**config.mk**
```make
export PLATFORM = ihp-sg13g2
export DESIGN_NAME = nacifra_cipher_encoder
export DESIGN_NICKNAME = d
export VERILOG_FILES = /design/src/rtl/nacifra_cipher_encoder.sv
export SDC_FILE = /design/constraint.sdc
export NUM_CORES = 1
export LEC_CHECK = 0
export ABC_AREA = 1
export BUFFER_PORTS_ARGS = -buffer_cell sg13g2_buf_4
export CELL_PAD_IN_SITES_DETAIL_PLACEMENT = 0
export CELL_PAD_IN_SITES_GLOBAL_PLACEMENT = 1
export CORE_MARGIN = 25
export CORE_UTILIZATION = 41
export DETAILED_ROUTE_END_ITERATION = 8
export PLACE_DENSITY_LB_ADDON = 0.1
export SLEW_MARGIN = 25
export SYNTH_ARGS = -nofsm -noshare
export SYNTH_HDL_FRONTEND = slang
export SYNTH_SLANG_ARGS = --single-unit
```
**constraint.sdc**
```tcl
create_clock -name clk -period 2.1 [get_ports clk]
set_input_delay 0.42 -clock clk [delete_from_list [all_inputs] [get_ports clk]]
set_output_delay 0.42 -clock clk [all_outputs]
set_load 0.01 [all_outputs]
```
**src/rtl/nacifra_cipher_encoder.sv**
```systemverilog
// nacifra_cipher_encoder
// Caesar-cipher encoder for the Nacifra display path. A BCD digit is loaded
// into a 5-bit Johnson code register. The register is then stepped forward
// (encrypt) or backward (decrypt) one position per clock, key times. The
// binary result counter wraps 9<->0 in lockstep with the code.
module nacifra_cipher_encoder (
    input  logic       clk,
    input  logic       rst,
    input  logic       start,
    input  logic [3:0] digit,
    input  logic [3:0] key,
    input  logic       decrypt,
    output logic       s5,
    output logic       s4,
    output logic       s3,
    output logic       s2,
    output logic       s1,
    output logic [3:0] result,
    output logic       busy,
    output logic       done,
    output logic       err
);

    typedef enum logic [1:0] {
        ST_IDLE  = 2'd0,
        ST_SHIFT = 2'd1,
        ST_DONE  = 2'd2
    } state_t;

    // Pattern shown for rejected operands. It is not a Johnson code, so the
    // downstream converter displays its invalid glyph.
    localparam logic [4:0] INVALID_CODE = 5'b01010;

    state_t     state_r, state_next_s;
    logic [4:0] code_r, code_next_s;
    logic [3:0] result_r, result_next_s;
    logic [3:0] cnt_r, cnt_next_s;
    logic       dir_r, dir_next_s;
    logic       busy_r, busy_next_s;
    logic       done_r, done_next_s;
    logic       err_r, err_next_s;
    logic       operands_ok_s;
    logic       accept_s;
    logic       reject_s;

    // Johnson code for a BCD digit. Out-of-range digits map to the invalid pattern.
    function automatic logic [4:0] nacifra_code(input logic [3:0] d);
        logic [4:0] c;
        case (d)
            4'd0:    c = 5'b10000;
            4'd1:    c = 5'b11000;
            4'd2:    c = 5'b11100;
            4'd3:    c = 5'b11110;
            4'd4:    c = 5'b11111;
            4'd5:    c = 5'b01111;
            4'd6:    c = 5'b00111;
            4'd7:    c = 5'b00011;
            4'd8:    c = 5'b00001;
            4'd9:    c = 5'b00000;
            default: c = INVALID_CODE;
        endcase
        return c;
    endfunction

    // One position forward on the twisted ring. Bit 4 is s5 and bit 0 is s1.
    function automatic logic [4:0] step_fwd(input logic [4:0] c);
        return {~c[0], c[4:1]};
    endfunction

    // One position backward on the twisted ring.
    function automatic logic [4:0] step_bwd(input logic [4:0] c);
        return {c[3:0], ~c[4]};
    endfunction

    // Modulo-10 increment of the binary result.
    function automatic logic [3:0] inc_mod10(input logic [3:0] r);
        return (r == 4'd9) ? 4'd0 : r + 4'd1;
    endfunction

    // Modulo-10 decrement of the binary result.
    function automatic logic [3:0] dec_mod10(input logic [3:0] r);
        return (r == 4'd0) ? 4'd9 : r - 4'd1;
    endfunction

    assign operands_ok_s = (digit <= 4'd9) && (key <= 4'd9);
    assign accept_s      = (state_r == ST_IDLE) && start && operands_ok_s;
    assign reject_s      = (state_r == ST_IDLE) && start && !operands_ok_s;

    // Next-state logic: IDLE -> SHIFT on accept, SHIFT -> DONE when the count is exhausted, DONE -> IDLE.
    always_comb begin
        state_next_s = state_r;
        case (state_r)
            ST_IDLE: begin
                if (accept_s) begin
                    state_next_s = ST_SHIFT;
                end else begin
                    state_next_s = ST_IDLE;
                end
            end
            ST_SHIFT: begin
                if (cnt_r == 4'd0) begin
                    state_next_s = ST_DONE;
                end else begin
                    state_next_s = ST_SHIFT;
                end
            end
            ST_DONE: state_next_s = ST_IDLE;
            default: state_next_s = ST_IDLE;
        endcase
    end

    // Datapath and output next values: load, step or hold the code, result, count and direction.
    always_comb begin
        code_next_s   = code_r;
        result_next_s = result_r;
        cnt_next_s    = cnt_r;
        dir_next_s    = dir_r;
        case (state_r)
            ST_IDLE: begin
                if (accept_s) begin
                    code_next_s   = nacifra_code(digit);
                    result_next_s = digit;
                    cnt_next_s    = key;
                    dir_next_s    = decrypt;
                end else if (reject_s) begin
                    code_next_s   = INVALID_CODE;
                    result_next_s = 4'hF;
                end else begin
                    code_next_s   = code_r;
                    result_next_s = result_r;
                end
            end
            ST_SHIFT: begin
                if (cnt_r != 4'd0) begin
                    if (dir_r) begin
                        code_next_s   = step_bwd(code_r);
                        result_next_s = dec_mod10(result_r);
                    end else begin
                        code_next_s   = step_fwd(code_r);
                        result_next_s = inc_mod10(result_r);
                    end
                    cnt_next_s = cnt_r - 4'd1;
                end else begin
                    cnt_next_s = 4'd0;
                end
            end
            ST_DONE: begin
                cnt_next_s = 4'd0;
            end
            default: begin
                cnt_next_s = 4'd0;
            end
        endcase
        busy_next_s = (state_next_s == ST_SHIFT);
        done_next_s = (state_next_s == ST_DONE);
        err_next_s  = reject_s;
    end

    // State and output registers. The synchronous reset overrides any coincident start.
    always_ff @(posedge clk) begin
        if (rst) begin
            state_r  <= ST_IDLE;
            code_r   <= 5'b10000;
            result_r <= 4'd0;
            cnt_r    <= 4'd0;
            dir_r    <= 1'b0;
            busy_r   <= 1'b0;
            done_r   <= 1'b0;
            err_r    <= 1'b0;
        end else begin
            state_r  <= state_next_s;
            code_r   <= code_next_s;
            result_r <= result_next_s;
            cnt_r    <= cnt_next_s;
            dir_r    <= dir_next_s;
            busy_r   <= busy_next_s;
            done_r   <= done_next_s;
            err_r    <= err_next_s;
        end
    end

    assign {s5, s4, s3, s2, s1} = code_r;
    assign result = result_r;
    assign busy   = busy_r;
    assign done   = done_r;
    assign err    = err_r;

endmodule

```
== After elaboration in Yosys (flattened, before gate mapping) ==
Memory sizes are Yosys's and may differ from the RTL's.
Index checks and enable logic that the tools add are counted.

* Word-level logic and storage cells: 53
* ROM bits: 80
* Memories: 1
* Register bits after elaboration: 19
* Input bits: 12
* Output and inout bits: 12

* Order comparisons: 2
* $add $sub $neg: 3
* Mux-type cells: 18
* Reductions and logical operators: 12
* Bitwise operators: 2
* Eq/ne operators: 7

{| class="wikitable"
|+ Memory list
! name !! words !! width !! read ports !! clocked after Yosys merged registers in !! write ports !! line !! source
|-
| (no name shown) || 16 || 5 || 1 || 0 || 0 || 49 || <nowiki>case (d)</nowiki>
|}

{| class="wikitable"
|+ Operator list
! cell !! count
|-
| $mux W4 || 8
|-
| $mux W5 || 4
|-
| $pmux W4 S2 || 2
|-
| $pmux W5 S2 || 1
|-
| $le A4 B4 Y1 const B || 2
|-
| $logic_not A4 Y1 || 2
|-
| $sub A4 B1 Y4 const B || 2
|-
| $add A4 B1 Y4 const B || 1
|-
| $eq A2 B1 Y1 const B || 2
|-
| $eq A4 B4 Y1 const B || 1
|-
| $logic_and A1 B1 Y1 || 4
|-
| $ne A2 B2 Y1 const B || 2
|-
| $pmux W2 S2 || 1
|-
| $reduce_bool A4 Y1 || 1
|-
| $ne A3 B3 Y1 const B || 1
|-
| $reduce_and A3 Y1 || 1
|-
| $eq A2 B2 Y1 const B || 1
|-
| $logic_not A2 Y1 || 1
|-
| $mux W2 || 1
|-
| $not A1 Y1 || 2
|-
| $reduce_and A2 Y1 || 1
|-
| $reduce_bool A2 Y1 || 1
|-
| $logic_not A1 Y1 || 1
|-
| $mux W1 || 1
|}

== Logic depth before layout (Yosys ltp) ==
* Depth after elaboration: 7
* Mapped depth: 9
* Mapped depth without buffers: 8

== Least setup slack after synthesis ==
No wires, ideal clock.

* Kind: input port to flip-flop
* From: in digit[1]
* To: reg cnt_r[0]
* Setup slack: 1.058 ns
* Library setup time: 0.124 ns
* Arrival time: 0.918 ns
* Required time: 1.976 ns
* Cell stages on the path: 7
* Path buffers: 0
* Cell sequence: nor2_2 nor2_1 nor2_2 nand2_2 nand2_2 o21ai_1 a21oi_1

* Word-level cells in the longest chain between the ends: 4

{| class="wikitable"
|+ RTL lines
! what !! line !! source
|-
| start, declared || 10 || <nowiki>input logic [3:0] digit,</nowiki>
|-
| $le A4 B4 Y1 || 85 || <nowiki>assign operands_ok_s = (digit <= 4'd9) && (key <= 4'd9);</nowiki>
|-
| $logic_and A1 B1 Y1 || 85 ||
|-
| $logic_and A1 B1 Y1 || 86 || <nowiki>assign accept_s = (state_r == ST_IDLE) && start && operands_ok_s;</nowiki>
|-
| $ne A2 B2 Y1 (no line) || n/a ||
|-
| end signal, assigned || 174 || <nowiki>cnt_r <= cnt_next_s;</nowiki>
|-
| end, declared || 37 || <nowiki>logic [3:0] cnt_r, cnt_next_s;</nowiki>
|}

Every way passes these cells.
A chain may end at the register's enable or synchronous reset.

== Final worst setup path ==
* From: reg cnt_r[0]
* To: reg code_r[2]

* Word-level cells in the longest chain between the ends: 3

{| class="wikitable"
|+ RTL lines
! what !! line !! source
|-
| $reduce_bool A4 Y1 || 134 || <nowiki>if (cnt_r != 4'd0) begin</nowiki>
|-
| $ne A2 B2 Y1 (no line) || n/a ||
|-
| $reduce_and A3 Y1 (no line) || n/a ||
|-
| end signal, assigned || 172 || <nowiki>code_r <= code_next_s;</nowiki>
|-
| end, declared || 35 || <nowiki>logic [4:0] code_r, code_next_s;</nowiki>
|}

Every way passes these cells.

==> flow_summary.yaml <==
outcome:
  outcome: "finished clean"
setup_path:
  cp_slowest_cell: "dfrbpq_1"
  crit_buf_inv: 2
  worstPathMaxFanout: 8
  crit_arrival_ns: 1.17
  cp.depth: 8
  crit_type: "reg2reg"
  crit_family: "simple AND/OR/NAND/NOR gates"
  critPathLaunchType: "flop"
  cp_data_required_time_ns: 2.16
  endpoint_kind: "flop"
  critical-path-max-stage-delay_ns: 0.22
  crit_path_frequent_cell: "nand2_2"
  crit_chain: "nor2_2 -> nand3b_1 -> nand2_2 -> nand2_2 -> buf_1 -> inv_1 -> nor2_1 -> a21oi_1"
  ff2ff_path_depth: 8
final_layout:
  multiInputGateArea_mm2: 0.001071
  syn_to_final_growth_pct: 24.81
  fin_cells: 215
  register_area_um2: 832.8
  antennaDiodeCount: 0
  drive_gt1_share_pct: 17.21
  n_fill_cell: 313
  finish.net_count: 226
  post-route-util_pct: 54.39
synthesis:
  synth_xor_area_share_pct: 4.135
  seq_area_frac_synth_pct: 39.54
  synth_comb_area_leader: "simple AND/OR/NAND/NOR gates"
  syn_area_mm2: 0.002107
  ys_ff_latch: 17
  yosys_warnings: 1
  ys.flop_type: "dfrbpq_1"
  synth_area_per_cell_um2: 12.77
  muxShareOfSynthArea_pct: 0
  synth_cell_types: 19
  synth-compound-area-share_pct: 20.06
  synth_simple_gate_area_share_pct: 26.62
  netlist_instances: 165
route:
  routedWlPerCell_um: 20.24
  drc_errors: 0
  routed_wl_um: 4352
  postRouteAntennaNets: 0
  vias: 1178
  drt_iter0_drc: 52
  vias_per_cell: 5.479
  drtPass1Iterations: 4
place:
  dp.cells: 207
  place_hpwl_um: 3647
  port_buffers: 23
  gp_congestion: 0.4670
die:
  fp-row-count: 18
  die_area_mm2: 0.01481
  dieWidth_um: 121.7
  ios: 24
  start_util_pct: 43.58
  core_area_mm2: 0.004834
  die_y_um: 121.7
  taps: 0
timing:
  min_period_ns: 1.115
  clock.fmax_mhz: 897.2
  slew-limit-headroom_pct: 92.64
  finalCritPeriodShare_pct: 53.08
  setup-tns-final_ns: 0
  drv_fanout: 0
  worstMarginPinSlew_ns: 0.1846
  setup_viol: 0
  drv_slew: 0
  rsz0062_at_grt: "false"
  skew_ns: 0.003313
  hold_viol: 0
global_route:
  track_usage_pct: 4.416
  first_global_vias: 1186
  grt_max_degree: 9
  grt_overflow: 0
  antenna_found_initial: 0
  grt_pass1_wl_um: 7156
pwr:
  peakVddDrop_mv: 1.909
  power_density_mw_per_mm2: 323.1
  leakage_nw: 145.2
  fin_total_pwr_w: 0.0008495
worst_hold_path:
  worstHoldPathType: "reg2reg"
  min_path_cells: 2
cts:
  postCtsSetupBuffers: 0
  ctsHtreeMaxLevel: 2
  cts_tree: "done"
  cts-root-buf: "buf_4"
  clock_latency_ns: 0.19
  cts_hold_buffers: 0
  clk_pin_slew_ns: 0.04
  cts-resized-gates: 0
  clk_path_buf_depth: 2
  cts_inserted_buffers: 5
  clock_sinks: 17
job:
  drv_cap: 0
## metrics by stage
stage,setup WS [ns],hold slack [ns],instance area (µm²)
2_1_floorplan,1.058,0.2897,2223
5_1_grt,0.8333,0.3700,2629
6_report,0.9854,0.3345,2629
3_3_place_gp,0.8227,0.3209,2540
4_1_cts,0.9892,0.3413,2629
3_5_place_dp,0.7909,0.3270,2540
## per-layer routing
metal	share of wire, %	routed length (µm)	GRT usage [%]
Metal2	54	2353	10.90
Metal3	44	1911	7.192
Metal4	2.0	86	0
Metal5	0	0	0
## where the power goes
group          switching (W)  total (W)  internal, W
logic               0.000101   0.000178    0.0000773
registers          0.0000234   0.000502     0.000478
clock network      0.0000778   0.000170    0.0000916
## cells in the mapped netlist, types with 2 or more instances
master,instances,area (µm²)
nand2_1,29,210.5
xnor2_1,5,72.58
inv_1,21,114.3
a22oi_1,3,32.55
nand2_2,4,43.55
buf_2,3,27.22
buf_8,2,47.17
a21oi_1,24,217.7
o21ai_1,19,172.4
nor2_1,13,94.35
nor3_1,4,36.29
nor2_2,3,32.66
dfrbpq_1,17,832.8
nand3_1,13,117.9
## logic make-up (layout without fill, tap and decap cells)
kind of cell    Yosys count  after routing
flops                    17             17
xor+xnor                  6              6
simple gates             68             68
other cells               1             17
buf+inv                  27             61
compound gates           46             46
## sequential cells by signal (all words and copies together), names as in the netlist
name,cells
err,1
state_r,2
dir_r,1
result,4
cnt_r,4
code_r,5
## worst register-to-register path: stages (launching register included)
cell      delay [ns]
dfrbpq_1        0.22
nor2_2          0.10
nand3b_1        0.13
nand2_2         0.07
nand2_2         0.09
buf_1           0.17
inv_1           0.09
nor2_1          0.05
a21oi_1         0.07
## cell type report
cell class | instances | share of cell area (%)
Sequential cell | 17 | 31.68
Clock inverter | 3 | 0.6211
Inverter | 22 | 4.624
Timing Repair Buffer | 31 | 14.91
Multi-Input combinational cell | 120 | 40.72
Clock buffer | 5 | 2.761
Tie cell | 17 | 4.693
## cell usage in the layout, fill, tap and decap left out
cell | Yosys | final
xnor2_1 | 5 | 5
dfrbpq_1 | 17 | 17
nand2_2 | 4 | 4
inv_2 | 1 | 1
nand3b_1 | 1 | 1
nor2_1 | 13 | 13
nand2_1 | 29 | 29
buf_1 | 0 | 8
xor2_1 | 1 | 1
a21oi_1 | 24 | 24
o21ai_1 | 19 | 19
buf_4 | 0 | 28
nor2_2 | 3 | 3
a22oi_1 | 3 | 3
nor3_1 | 4 | 4
nor2b_2 | 1 | 1
inv_1 | 21 | 24
nand3_1 | 13 | 13
tiehi | 1 | 17
## final timing paths
kind | slack (ns) | start | end
max reg2reg | 0.99 | cnt_r[0] | code_r[2]
max | 0.99 | cnt_r[0] | code_r[2]
min | 0.33 | cnt_r[3] | cnt_r[3]
min reg2reg | 0.33 | cnt_r[3] | cnt_r[3]
No activity file was read; power rests on OpenSTA's default activity.
